[src/rtl/noc_traffic_source_if.sv]
// Flit link between a traffic source (master) and the local router input port (slave).
interface noc_traffic_source_if;
    logic        ready_in;
    logic        valid_out;
    logic [31:0] flit_out;
    logic        busy;

    modport master (input ready_in, output valid_out, output flit_out, output busy);
    modport slave  (output ready_in, input valid_out, input flit_out, input busy);
endinterface

[src/rtl/noc_traffic_source.sv]
// Per-node synthetic packet injector: LFSR-driven destination and injection timing.
// Optional TRAFFIC_SRC_STATS_EN adds pkt_sent/stall_cycles saturating counters.
module noc_traffic_source #(
    parameter int          NODE_ID   = 0,
    parameter int          NUM_NODES = 9,
    parameter int          PKT_LEN   = 4,
    parameter int          INJ_RATE  = 64,
    parameter logic [15:0] SEED      = 16'hACE1
) (
    input  logic                  clk,
    input  logic                  reset,
    input  logic                  send,
    noc_traffic_source_if.master  link
`ifdef TRAFFIC_SRC_STATS_EN
    ,
    output logic [31:0]           pkt_sent,
    output logic [31:0]           stall_cycles
`endif
);

    localparam logic [15:0] SEED_EFF  = (SEED == 16'h0000) ? 16'h0001 : SEED;
    localparam logic [15:0] LFSR_MASK = 16'hB400;
    localparam logic [13:0] LAST_IDX  = 14'(PKT_LEN - 1);
    localparam logic [3:0]  SRC       = 4'(NODE_ID);
    localparam logic [1:0]  HEAD_TYPE = (PKT_LEN == 1) ? 2'b00 : 2'b01;

    typedef enum logic {IDLE, SEND} state_t;

    state_t      state_q;
    logic [15:0] lfsr_q, lfsr_d;
    logic [7:0]  seq_q;
    logic [13:0] idx_q, idx_inc;
    logic [3:0]  dest_q, dest_mod, dest_sel;
    logic [31:0] flit_q;
    logic        valid_q, busy_q;
    logic        rate_hit;

    always_comb begin
        lfsr_d   = {1'b0, lfsr_q[15:1]} ^ (lfsr_q[0] ? LFSR_MASK : '0);
        // 9-bit compare so INJ_RATE up to 255 is exact; 256 short-circuits to always
        rate_hit = (INJ_RATE >= 256) || ({1'b0, lfsr_q[7:0]} < 9'(INJ_RATE));
        dest_mod = 4'(lfsr_q[15:8] % 8'(NUM_NODES));
        dest_sel = dest_mod;
        if (dest_mod == SRC)
            dest_sel = (dest_mod == 4'(NUM_NODES - 1)) ? 4'd0 : dest_mod + 4'd1;
        idx_inc  = idx_q + 14'd1;
    end

    always_ff @(posedge clk or negedge reset) begin
        if (!reset) begin
            state_q <= IDLE;
            lfsr_q  <= SEED_EFF;
            seq_q   <= '0;
            idx_q   <= '0;
            dest_q  <= '0;
            flit_q  <= '0;
            valid_q <= 1'b0;
            busy_q  <= 1'b0;
        end else begin
            lfsr_q <= lfsr_d;
            case (state_q)
                IDLE: begin
                    if (send && rate_hit) begin
                        state_q <= SEND;
                        valid_q <= 1'b1;
                        busy_q  <= 1'b1;
                        idx_q   <= '0;
                        dest_q  <= dest_sel;
                        flit_q  <= {HEAD_TYPE, dest_sel, SRC, seq_q, 14'd0};
                    end
                end
                SEND: begin
                    if (link.ready_in) begin
                        if (idx_q == LAST_IDX) begin
                            state_q <= IDLE;
                            valid_q <= 1'b0;
                            busy_q  <= 1'b0;
                            seq_q   <= seq_q + 8'd1;
                            idx_q   <= '0;
                            flit_q  <= '0;
                        end else begin
                            idx_q  <= idx_inc;
                            flit_q <= {(idx_inc == LAST_IDX) ? 2'b11 : 2'b10,
                                       dest_q, SRC, seq_q, idx_inc};
                        end
                    end
                end
                default: state_q <= IDLE;
            endcase
        end
    end

    assign link.valid_out = valid_q;
    assign link.flit_out  = flit_q;
    assign link.busy      = busy_q;

`ifdef TRAFFIC_SRC_STATS_EN
    logic [31:0] pkt_q, stall_q;

    always_ff @(posedge clk or negedge reset) begin
        if (!reset) begin
            pkt_q   <= '0;
            stall_q <= '0;
        end else begin
            if (valid_q && link.ready_in && (idx_q == LAST_IDX) && (pkt_q != '1))
                pkt_q <= pkt_q + 32'd1;
            if (valid_q && !link.ready_in && (stall_q != '1))
                stall_q <= stall_q + 32'd1;
        end
    end

    assign pkt_sent     = pkt_q;
    assign stall_cycles = stall_q;
`endif

endmodule

[src/flat_wrapper.sv]
// flat-port wrapper written by rule: the top's interface ports become plain ports
module noc_traffic_source_flat 
#(
    parameter int          NODE_ID   = 0,
    parameter int          NUM_NODES = 9,
    parameter int          PKT_LEN   = 4,
    parameter int          INJ_RATE  = 64,
    parameter logic [15:0] SEED      = 16'hACE1
)
  (clk, reset, send, link_ready_in, link_valid_out, link_flit_out, link_busy);
  noc_traffic_source_if link_i ();
  input  logic clk;
  input  logic reset;
  input  logic send;
  input wire logic [$bits(link_i.ready_in)-1:0] link_ready_in;
  output wire logic [$bits(link_i.valid_out)-1:0] link_valid_out;
  output wire logic [$bits(link_i.flit_out)-1:0] link_flit_out;
  output wire logic [$bits(link_i.busy)-1:0] link_busy;
  assign link_i.ready_in = link_ready_in;
  assign link_valid_out = link_i.valid_out;
  assign link_flit_out = link_i.flit_out;
  assign link_busy = link_i.busy;
  noc_traffic_source #(.NODE_ID(NODE_ID), .NUM_NODES(NUM_NODES), .PKT_LEN(PKT_LEN), .INJ_RATE(INJ_RATE), .SEED(SEED)) u_core (.clk(clk), .reset(reset), .send(send), .link(link_i));
endmodule
[config.mk]
export PLATFORM = ihp-sg13g2
export DESIGN_NAME = noc_traffic_source_flat
export DESIGN_NICKNAME = d
export VERILOG_FILES = /design/src/rtl/noc_traffic_source_if.sv /design/src/rtl/noc_traffic_source.sv /design/src/flat_wrapper.sv
export SDC_FILE = /design/constraint.sdc
export NUM_CORES = 1
export LEC_CHECK = 0
export BUFFER_PORTS_ARGS = -buffer_cell sg13g2_buf_4
export CAP_MARGIN = 25
export CELL_PAD_IN_SITES_DETAIL_PLACEMENT = 1
export CELL_PAD_IN_SITES_GLOBAL_PLACEMENT = 1
export CORE_ASPECT_RATIO = 1.4
export CORE_UTILIZATION = 50
export DETAILED_ROUTE_END_ITERATION = 10
export GPL_TIMING_DRIVEN = 0
export PLACE_DENSITY_LB_ADDON = 0.1
export REMOVE_ABC_BUFFERS = 1
export SLEW_MARGIN = 30
export SYNTH_ARGS = -nofsm -noshare
export SYNTH_HDL_FRONTEND = slang
export SYNTH_SLANG_ARGS = --single-unit
[constraint.sdc]
create_clock -name clk -period 2.55 [get_ports clk]
set_input_delay 0.1275 -clock clk [delete_from_list [all_inputs] [get_ports clk]]
set_output_delay 0.1275 -clock clk [all_outputs]
set_load 0.01 [all_outputs]
==> results of run 1 <==
==> sequential cells by signal (all words and copies together), names as in the netlist <==
| register | flops |
|---|---|
| u_core.dest_q | 4 |
| u_core.idx_q | 13 |
| u_core.lfsr_q | 16 |
| u_core.link.flit_out | 15 |
| u_core.link.valid_out | 1 |
| u_core.seq_q | 8 |
| u_core.state_q | 1 |
==> cell type report <==
| cell class | instances | area [um^2] | share of cell area |
|---|---|---|---|
| Clock buffer | 17 | 391.9 | 0.05696 |
| Clock inverter | 6 | 32.66 | 0.004747 |
| Inverter | 23 | 125.2 | 0.01820 |
| Multi-Input combinational cell | 266 | 2669 | 0.3879 |
| Sequential cell | 58 | 2841 | 0.4130 |
| Tie cell | 4 | 29.03 | 0.004219 |
| Timing Repair Buffer | 76 | 791.1 | 0.1150 |
==> worst min-delay path, stage by stage <==
cell and delay (ns):
buf_4 0.07, a21oi_1 0.07, or2_1 0.07
==> where the power goes <==
part / switching, mW / internal, mW
clock: 0.266 / 0.479
combinational: 0.0655 / 0.0537
sequential: 0.0295 / 1.24
==> per-stage QoR <==
step,util,power (mW),hold slack (ns)
4_1_cts,0.6048,2.153,0.05850
5_1_grt,0.6048,2.211,0.04569
3_3_place_gp,0.5400,1.391,0.1863
6_report,0.6048,2.138,0.06296
3_5_place_dp,0.5675,1.405,0.1898
2_1_floorplan,-,1.327,0.1836
==> worst min-delay path by stage <==
stage	endpoint	cells after the start	startpoint
floorplan	u_core.lfsr_q[1]$_DFF_PN0_	0	u_core.lfsr_q[2]$_DFF_PN0_
finish	u_core.state_q$_DFF_PN0_	3	link_ready_in
global placement	u_core.lfsr_q[3]$_DFF_PN0_	0	u_core.lfsr_q[4]$_DFF_PN0_
CTS	u_core.state_q$_DFF_PN0_	3	link_ready_in
global route	u_core.state_q$_DFF_PN0_	3	link_ready_in
detailed placement	u_core.lfsr_q[2]$_DFF_PN0_	0	u_core.lfsr_q[3]$_DFF_PN0_
==> layer usage <==
layer	vias to the layer above	global-route usage
Metal1	1510	-
Metal5	-	0
Metal3	109	0.1107
Metal2	1365	0.2548
Metal4	0	0.006387
==> layout by cell type (no fill, tap or decap), types with 3 or more instances in the layout <==
cell and count:
a21o_1 13, a21oi_1 25, a221oi_1 11, a22oi_1 17, and2_1 9, and4_1 3
buf_1 43, buf_4 34, buf_8 16, dfrbpq_1 58, inv_1 29, mux2_1 3
nand2_1 30, nand2b_1 14, nand3_1 20, nand3b_1 6, nand4_1 7, nor2_1 24
nor2b_1 5, nor3_1 8, nor4_1 4, o21ai_1 36, or2_1 6, tielo 4
xnor2_1 12, xor2_1 4
==> logic make-up (layout without fill, tap and decap cells) <==
kind of cell | count (synthesis) | after routing
compound gates | 102 | 102
xor+xnor | 16 | 16
buf+inv | 50 | 122
flops | 58 | 58
mux | 3 | 3
other cells | 1 | 4
simple gates | 145 | 145
==> impl_metrics.json, run 1 <==
{
  "ys_top_cells_by_area": "dfrbpq_1, o21ai_1, a21oi_1, nand2_1, a22oi_1",
  "dieHeight_um": 163.6,
  "synth_simple_gate_area_frac": 0.2234,
  "number_of_unique_standard_cell_types_used_by_synthesis": 32,
  "drtPass1Iterations": 4,
  "finalWeightedCongestion": 0.4670,
  "stdcell_area_um2": 6880,
  "via_count_of_the_first_global_routing_pass": 3071,
  "finalWorstSetupSlack_ns": 0.4454,
  "worst_ir_drop_vdd_mv": 3.765,
  "wire_length_on_metal4_um": 762,
  "globalRouteTotalUtil": 0.08835,
  "tightest_slew_ns": 0.3977,
  "maxSlewViolCount": 0,
  "path_clk_slew_ns": 0.03,
  "worstSetupStartpoint": "u_core.lfsr_q[10]$_DFF_PN1_",
  "worstSetupEndpointType": "flop",
  "setup_viol": 0,
  "dr_total_vias": 2984,
  "path_depth": 10,
  "timing.critical_path.slowest_stage_cell": "a221oi_1",
  "syn-cell-area_um2": 5904,
  "seq_area_frac_synth": 0.4813,
  "post_drt_wl_per_cell_um": 27.85,
  "route.detailed.drc": 0,
  "critPathRequiredTime_ns": 2.76,
  "crit_path_buffers_inverters": 2,
  "synthMuxAreaShare": 0.009220,
  "cts_setup_buffers": 0,
  "io-pin-count": 38,
  "initial_utilization": 0.5190,
  "worst_ep_arrival_time_ns": 2.31,
  "grt_start_max_net_pins": 17,
  "grt.overflow.total": 0,
  "hold_path.class": "input port to flop",
  "combinational_family_with_the_most_area_after_synthesis": "simple AND/OR/NAND/NOR gates",
  "grt_first_pass_wirelength_mm": 20.20,
  "ctsHtreeMaxLevel": 4,
  "detailed_placer_s_ending_hpwl_mm": 9.719,
  "power-per-cell-area_nw_per_um2": 310.8,
  "detail_route.wirelength_mm": 12.53,
  "detail_route.wirelength.metal2_mm": 7.170,
  "syn_to_final_growth_pct": 16.53,
  "avgSynthCellArea_um2": 15.74,
  "timing.clock.skew_ns": 0.005173,
  "final_net_count": 450,
  "synth_most_common_cell": "dfrbpq_1",
  "criticalPathCategory": "flop to flop",
  "synth_top_flop_cell": "dfrbpq_1",
  "antenna_cells": 0,
  "place.port_buffers": 33,
  "dp_slack_ns": 0.4906,
  "compound_cell_area_share_of_the_yosys_netlist": 0.1800,
  "crit_path_cell_trace": "buf_1 -> buf_1 -> nor2b_2 -> o21ai_1 -> a221oi_1 -> a21o_1 -> a221oi_1 -> or2_1 -> or4_1 -> nand4_1",
  "timing.critical_path.max_delay_family": "compound AO/OA/AOI/OAI gates",
  "synth_xor_area_frac": 0.03934,
  "reg2reg_to": "u_core.link.flit_out[27]$_DFFE_PN0P_",
  "fin_cells": 450,
  "routed.top_layer": "Metal4",
  "clock_latency_at_the_later_pin_of_the_worst_skew_pair_ns": 0.33,
  "r2r_slack_ns": 0.45,
  "drt-vias-per-instance": 6.631,
  "post_detailed_route_count_of_antenna_violating_nets": 0,
  "numClockSinks": 58,
  "final_period_minus_worst_setup_slack_ns": 2.105,
  "max-clock-path-buffers": 2,
  "tritoncts": "built",
  "fanout_violations": 1,
  "power.leakage_nw": 278.5,
  "wl_metal3_mm": 4.601,
  "synth_seq_cells": 58,
  "post_route_cells_drive_above_1_share": 0.1178,
  "tap-cell-count": 0,
  "clock_tree_root": "buf_4",
  "ys_top_cells_by_count": "dfrbpq_1, o21ai_1, nand2_1",
  "drtIter0Drc": 144,
  "number_of_antenna_violations_at_the_first_check_in_global_routing": 0,
  "core_um2": 11380,
  "max_cap_viol_count": 0,
  "placed_cell_area_um2": 6456,
  "max_slew_margin": 0.8414,
  "synthCells": 375,
  "post_synth_top_area_cell": "dfrbpq_1",
  "critPathMaxFanout": 8,
  "die_w_um": 126.8,
  "reg2reg_from": "u_core.lfsr_q[10]$_DFF_PN1_",
  "status": "complete, but fails checks",
  "yosysWarnings": 1,
  "cts_made_buffers": 17,
  "synth_top_area_frac": 0.4813,
  "holdBufCountCts": 0,
  "timing.critical_path.to": "u_core.link.flit_out[27]$_DFFE_PN0P_",
  "unrepaired_setup_endpoints_after_global_routing": "false",
  "fillCellCount": 765,
  "critPathMaxStageDelay_ns": 0.27,
  "die_area_um2": 20750,
  "achievable_frequency_mhz": 475.2,
  "violations": "fanout limit",
  "num_rows": 33,
  "period_share": 0.8253,
  "numPlacedInstances": 427,
  "ctsResizeCount": 0,
  "setup_tns_ns": 0,
  "worstSetupStartpointType": "flop",
  "hold_viol_final": 0,
  "worst_r2r_path_depth": 10
}
Power figures use the tool's default switching activity.
==> inputs of run 2 (changes only) <==
--- a/config.mk
+++ b/config.mk
@@ -5,12 +5,13 @@
 export SDC_FILE = /design/constraint.sdc
 export NUM_CORES = 1
 export LEC_CHECK = 0
+export ABC_AREA = 1
 export BUFFER_PORTS_ARGS = -buffer_cell sg13g2_buf_4
 export CAP_MARGIN = 25
 export CELL_PAD_IN_SITES_DETAIL_PLACEMENT = 1
 export CELL_PAD_IN_SITES_GLOBAL_PLACEMENT = 1
 export CORE_ASPECT_RATIO = 1.4
-export CORE_UTILIZATION = 50
+export CORE_UTILIZATION = 46
 export DETAILED_ROUTE_END_ITERATION = 10
 export GPL_TIMING_DRIVEN = 0
 export PLACE_DENSITY_LB_ADDON = 0.1
==> constraint.sdc (replaced) <==
create_clock -name clk -period 2.2 [get_ports clk]
set_input_delay 0.11 -clock clk [delete_from_list [all_inputs] [get_ports clk]]
set_output_delay 0.11 -clock clk [all_outputs]
set_load 0.01 [all_outputs]
==> impl_metrics.json, run 2 <==
{
  "post_route_cells_drive_above_1_share": 0.2399,
  "compound_cell_area_share_of_the_yosys_netlist": 0.07550,
  "holdBufCountCts": 0,
  "clock_latency_at_the_later_pin_of_the_worst_skew_pair_ns": 0.33,
  "post_synth_top_area_cell": "dfrbpq_1",
  "violations": "fanout limit",
  "grt_first_pass_wirelength_mm": 15.39,
  "core_um2": 10800,
  "avgSynthCellArea_um2": 15.84,
  "finalWeightedCongestion": 0.4713,
  "die_area_um2": 19970,
  "dieHeight_um": 160.4,
  "io-pin-count": 38,
  "tap-cell-count": 0,
  "timing.critical_path.to": "u_core.dest_q[0]$_DFFE_PN0P_",
  "worstSetupStartpoint": "u_core.lfsr_q[12]$_DFF_PN0_",
  "max_cap_viol_count": 0,
  "critPathRequiredTime_ns": 2.42,
  "ys_top_cells_by_count": "nand2_1, dfrbpq_1, inv_1",
  "post_detailed_route_count_of_antenna_violating_nets": 0,
  "synth_top_area_frac": 0.5503,
  "numClockSinks": 58,
  "achievable_frequency_mhz": 466.6,
  "fanout_violations": 1,
  "largest_reg_flops": 16,
  "dp_slack_ns": -0.04024,
  "cts_made_buffers": 17,
  "r2r_slack_ns": 0.06,
  "worst_ir_drop_vdd_mv": 3.937,
  "syn-cell-area_um2": 5164,
  "stdcell_area_um2": 6418,
  "path_clk_slew_ns": 0.03,
  "placed_cell_area_um2": 5715,
  "top_register": "u_core.lfsr_q",
  "number_of_antenna_violations_at_the_first_check_in_global_routing": 0,
  "most-common-layout-cells": "inv_1, nand2_1, dfrbpq_1",
  "reg2reg_to": "u_core.dest_q[0]$_DFFE_PN0P_",
  "post_drt_wl_per_cell_um": 23.68,
  "fin_cells": 421,
  "route.detailed.drc": 0,
  "power_switching_mw": 0.4729,
  "power.internal_mw": 2.116,
  "synth_simple_gate_area_frac": 0.2467,
  "max-clock-path-buffers": 2,
  "worstSetupEndpointType": "flop",
  "sequentialPowerShare": 0.577,
  "sw_frac_of_total": 0.1827,
  "power.share.clock": 0.335,
  "die_w_um": 124.5,
  "final_period_minus_worst_setup_slack_ns": 2.143,
  "detailed_placer_s_ending_hpwl_mm": 7.361,
  "synth_top_flop_cell": "dfrbpq_1",
  "worst_ep_arrival_time_ns": 2.36,
  "ys_top_cells_by_area": "dfrbpq_1, nand2_1, xnor2_1, inv_1, nand2_2",
  "setup_viol": 0,
  "total_power_mw": 2.589,
  "via_count_of_the_first_global_routing_pass": 2365,
  "synthCells": 326,
  "worstSetupStartpointType": "flop",
  "max_slew_margin": 0.8838,
  "grt_start_max_net_pins": 17,
  "period_share": 0.9743,
  "final_net_count": 421,
  "worst_r2r_path_depth": 22,
  "final_core_utilization": 0.5943,
  "finalWorstSetupSlack_ns": 0.05662,
  "critPathMaxFanout": 4,
  "clock_tree_root": "buf_4",
  "antenna_cells": 0,
  "yosysWarnings": 1,
  "wire_length_on_metal4_um": 128,
  "num_rows": 32,
  "synth_seq_cells": 58,
  "place.port_buffers": 33,
  "drt-vias-per-instance": 5.475,
  "ctsHtreeMaxLevel": 4,
  "criticalPathCategory": "flop to flop",
  "dr_total_vias": 2305,
  "wl_metal3_mm": 3.667,
  "synthMuxAreaShare": 0,
  "tightest_slew_ns": 0.2914,
  "hold_viol_final": 0,
  "drtPass1Iterations": 4,
  "synth_xor_area_frac": 0.05903,
  "min-delay-start": "link_ready_in",
  "status": "complete, but fails checks",
  "power.leakage_nw": 271.0,
  "globalRouteTotalUtil": 0.07042,
  "numPlacedInstances": 369,
  "maxSlewViolCount": 0,
  "syn_to_final_growth_pct": 24.28,
  "initial_utilization": 0.4782,
  "drtIter0Drc": 104,
  "share_of_power_burned_in_combinational_logic": 0.088,
  "reg2reg_from": "u_core.lfsr_q[12]$_DFF_PN0_",
  "unrepaired_setup_endpoints_after_global_routing": "true",
  "timing.clock.skew_ns": 0.004371,
  "number_of_unique_standard_cell_types_used_by_synthesis": 24,
  "detail_route.wirelength_mm": 9.970,
  "grt.overflow.total": 0,
  "fillCellCount": 729,
  "area_occupied_by_multi_input_gates_um2": 2023,
  "power-per-cell-area_nw_per_um2": 403.4,
  "detail_route.wirelength.metal2_mm": 6.174,
  "synth_most_common_cell": "nand2_1",
  "seq_area_frac_synth": 0.5503,
  "combinational_family_with_the_most_area_after_synthesis": "simple AND/OR/NAND/NOR gates",
  "tritoncts": "built",
  "final-seq-area_um2": 2849,
  "hold_path.class": "input port to flop"
}
[run 2: cell count changes after synthesis, moves of 13 or more]
cell / before / now
inv_1: 23 / 49
nand2b_1: 14 / 1
nand2_2: 0 / 22
nand2_1: 30 / 62
o21ai_1: 36 / 16
a21oi_1: 25 / 6
[run 2: logic make-up (layout without fill, tap and decap cells)]
group           Yosys count  count (layout)
compound gates           38              38
xor+xnor                 21              21
buf+inv                  60             152
flops                    58              58
other cells               1               4
simple gates            148             148
[run 2: through the flow]
stage / hold WS [ns] / setup TNS [ns]
after CTS: 0.05226 / 0
after floorplan: 0.1836 / 0
after detailed placement: 0.1873 / -0.2109
after global placement: 0.1865 / -1.814
final: 0.04637 / 0
after global routing: 0.03903 / -0.5904
[run 2: final cells by class]
type | count | area share
Sequential cell | 58 | 0.4439
Multi-Input combinational cell | 207 | 0.3152
Timing Repair Buffer | 78 | 0.1261
Clock buffer | 17 | 0.06107
Inverter | 51 | 0.04411
Clock inverter | 6 | 0.005089
Tie cell | 4 | 0.004524
[run 2: worst max-delay path, cell delays in order (launching register included)]
cell	delay, ns
dfrbpq_2	0.20
o21ai_1	0.10
nor2b_2	0.14
nand2_2	0.06
nand2_2	0.04
nand2_2	0.07
xnor2_1	0.18
nand3_1	0.15
buf_2	0.12
nand2_2	0.05
xnor2_1	0.12
nand2_1	0.09
nand2_2	0.05
nand2_2	0.05
nand2_2	0.04
nand4_1	0.14
nand2_2	0.08
buf_1	0.08
nand3_1	0.07
nand2_1	0.06
nand2_2	0.05
nand2_2	0.04
nand2_1	0.05
[run 2: what timing repair did]
item	CTS	global route
hold endpoints to repair	0	0
setup endpoints to repair	7	9
resized for setup	1	21
setup buffers	3	26
pin swaps	2	14
[run 2: how the worst min path moves through the flow]
stage / end / cells past startpoint
final: u_core.state_q$_DFF_PN0_ / 4
after detailed placement: u_core.lfsr_q[1]$_DFF_PN0_ / 0
after global placement: u_core.lfsr_q[1]$_DFF_PN0_ / 0
after CTS: u_core.state_q$_DFF_PN0_ / 4
after floorplan: u_core.lfsr_q[1]$_DFF_PN0_ / 0
after global routing: u_core.state_q$_DFF_PN0_ / 4
[run 2: layer usage]
metal   track usage  vias up  share of wire
Metal5            0        -              0
Metal4            0        0          0.013
Metal3      0.09275       25           0.37
Metal2       0.2030     1013           0.62
Metal1            -     1267              -
[run 2: power groups by stage]
stage	sequential, mW	clock, mW	combinational, mW
3_5_place_dp	1.51	0	0.222
5_1_grt	1.50	0.931	0.254
3_3_place_gp	1.50	0	0.209
4_1_cts	1.49	0.878	0.223
6_report	1.49	0.868	0.227
2_1_floorplan	1.51	0	0.0931
==> inputs of run 3 (changes only) <==
--- a/config.mk
+++ b/config.mk
@@ -12,8 +12,10 @@
 export CELL_PAD_IN_SITES_GLOBAL_PLACEMENT = 1
 export CORE_ASPECT_RATIO = 1.4
 export CORE_UTILIZATION = 46
+export CTS_BUF_LIST = sg13g2_buf_16
 export DETAILED_ROUTE_END_ITERATION = 10
 export GPL_TIMING_DRIVEN = 0
+export HOLD_SLACK_MARGIN = 0.12
 export PLACE_DENSITY_LB_ADDON = 0.1
 export REMOVE_ABC_BUFFERS = 1
 export SLEW_MARGIN = 30
==> impl_metrics.json, run 3 (same netlist as run 2, synthesis figures left out) <==
{
  "ctsHtreeMaxLevel": 4,
  "hold_path.class": "input port to flop",
  "timing.critical_path.max_delay_family": "simple AND/OR/NAND/NOR gates",
  "power.leakage_nw": 257.0,
  "period_share": 0.9859,
  "num_rows": 32,
  "detailed_placer_s_ending_hpwl_mm": 7.361,
  "critPathMaxFanout": 4,
  "timing.clock.skew_ns": 0.004329,
  "via_count_of_the_first_global_routing_pass": 2410,
  "status": "complete, but fails checks",
  "tap-cell-count": 0,
  "sw_frac_of_total": 0.1745,
  "power.internal_mw": 2.684,
  "dieHeight_um": 160.4,
  "route.detailed.drc": 0,
  "power.share.clock": 0.468,
  "post_detailed_route_count_of_antenna_violating_nets": 0,
  "syn_to_final_growth_pct": 32.61,
  "unrepaired_setup_endpoints_after_global_routing": "true",
  "critPathMostFrequentCell": "nand2_2",
  "groute.layer.metal3.usage": 0.09453,
  "top_register": "u_core.lfsr_q",
  "drtPass1Iterations": 5,
  "clock_tree_root": "buf_16",
  "antenna_cells": 0,
  "clock_latency_at_the_later_pin_of_the_worst_skew_pair_ns": 0.21,
  "core_um2": 10800,
  "worst_ir_drop_vdd_mv": 4.343,
  "critPathMaxStageDelay_ns": 0.19,
  "critPathRequiredTime_ns": 2.29,
  "die_w_um": 124.5,
  "numClockSinks": 58,
  "number_of_antenna_violations_at_the_first_check_in_global_routing": 0,
  "post_drt_wl_per_cell_um": 25.51,
  "tritoncts": "built",
  "violations": "fanout limit",
  "sequentialPowerShare": 0.461,
  "timing.hold.ws_ns": 0.1765,
  "final_period_minus_worst_setup_slack_ns": 2.169,
  "grt_start_max_net_pins": 17,
  "max-clock-path-buffers": 2,
  "cts_made_buffers": 17,
  "grt_first_pass_wirelength_mm": 16.34,
  "timing.critical_path.slowest_stage_cell": "dfrbpq_2",
  "hold_viol_final": 0,
  "globalRouteTotalUtil": 0.07429,
  "fanout_violations": 1,
  "dr_total_vias": 2440,
  "tightest_slew_ns": 0.2970,
  "finalWorstSetupSlack_ns": 0.03099,
  "grt_most_used_layer": "Metal2",
  "final_net_count": 426,
  "power-per-cell-area_nw_per_um2": 474.9,
  "worstSetupStartpointType": "flop",
  "achievable_frequency_mhz": 461.0,
  "fillCellCount": 691,
  "place.port_buffers": 33,
  "finalWeightedCongestion": 0.4713,
  "max_cap_viol_count": 0,
  "power_switching_mw": 0.5675,
  "detail_route.wirelength_mm": 10.87,
  "initial_utilization": 0.4782,
  "path_clk_slew_ns": 0.02,
  "drtIter0Drc": 144,
  "use_metal4": 0,
  "setup_viol": 0,
  "share_of_power_burned_in_combinational_logic": 0.071,
  "most-common-layout-cells": "dfrbpq_1, inv_1, nand2_1",
  "post_route_cells_drive_above_1_share": 0.2488,
  "worstSetupEndpointType": "flop",
  "drt-vias-per-instance": 5.728,
  "maxSlewViolCount": 0,
  "total_power_mw": 3.252,
  "max_slew_margin": 0.8815,
  "final_common_cell": "dfrbpq_1",
  "dp_slack_ns": -0.04024,
  "worst_ep_arrival_time_ns": 2.26,
  "final_core_utilization": 0.6341,
  "die_area_um2": 19970,
  "crit_path_buffers_inverters": 2,
  "io-pin-count": 38,
  "grt.overflow.total": 0,
  "largest_reg_flops": 16,
  "r2r_slack_ns": 0.03,
  "holdBufCountCts": 0,
  "criticalPathCategory": "flop to flop",
  "metal2_usage": 0.2186
}
[run 3: cell types whose count changed in the layout (fill, tap and decap cells not counted)]
cell / before / now
nand2_1: 54 / 52
buf_8: 16 / 0
buf_16: 0 / 17
inv_2: 3 / 5
inv_1: 54 / 52
buf_4: 34 / 33
nor2_2: 9 / 10
nor2_1: 15 / 14
nand2_2: 30 / 32
buf_1: 43 / 48
[run 3: repair_timing]
item,4_1_cts,5_1_grt
setup endpoints to repair,7,9
setup buffers,12,22
pin swaps,4,12
resized for setup,3,24
[run 3: worst paths after layout]
path	cells past startpoint	start	end
setup / recovery	25	u_core.lfsr_q[14]$_DFF_PN0_	u_core.dest_q[2]$_DFFE_PN0P_
hold / removal	4	link_ready_in	u_core.state_q$_DFF_PN0_
setup reg to reg	25	u_core.lfsr_q[14]$_DFF_PN0_	u_core.dest_q[2]$_DFFE_PN0P_
hold reg to reg	0	u_core.lfsr_q[4]$_DFF_PN0_	u_core.lfsr_q[3]$_DFF_PN0_
max in group asynchronous	5	reset	u_core.lfsr_q[4]$_DFF_PN0_
min in group asynchronous	3	reset	u_core.seq_q[7]$_DFFE_PN0P_
[run 3: cell type report]
| class | instances | area, um^2 | share of cell area |
|---|---|---|---|
| clock inverter | 6 | 32.66 | 0.004769 |
| timing repair buffer | 83 | 845.5 | 0.1235 |
| multi-input combinational | 207 | 2034 | 0.2970 |
| clock buffer | 17 | 771.1 | 0.1126 |
| tie | 4 | 29.03 | 0.004240 |
| sequential | 58 | 2849 | 0.4160 |
| inverter | 51 | 286.7 | 0.04187 |
[run 3: stage by stage]
| step | area [um^2] | std cells | setup TNS, ns |
|---|---|---|---|
| after floorplan | 5120 | 320 | 0 |
| after global placement | 5599 | 353 | -1.814 |
| after detailed placement | 5715 | 369 | -0.2109 |
| after CTS | 6615 | 404 | 0 |
| after global routing | 6848 | 426 | -0.8577 |
| final | 6848 | 426 | 0 |
[run 3: worst min-delay path, stage by stage]
cell	delay, ns
buf_4	0.06
inv_1	0.05
nand2_1	0.05
nand3_1	0.05
[run 3: routing by layer]
layer | vias to the layer above | share of wire | wire length (um)
Metal1 | 1276 | - | -
Metal2 | 1116 | 0.62 | 6792
Metal3 | 46 | 0.35 | 3785
Metal4 | 2 | 0.025 | 274
Metal5 | - | 0.0013 | 14
[run 3: power groups by stage]
| stage | combinational (mW) | sequential (mW) | clock, mW |
|---|---|---|---|
| after floorplan | 0.0931 | 1.51 | 0 |
| after global placement | 0.209 | 1.50 | 0 |
| after detailed placement | 0.222 | 1.51 | 0 |
| after CTS | 0.226 | 1.50 | 1.53 |
| after global routing | 0.257 | 1.51 | 1.59 |
| final | 0.231 | 1.50 | 1.52 |
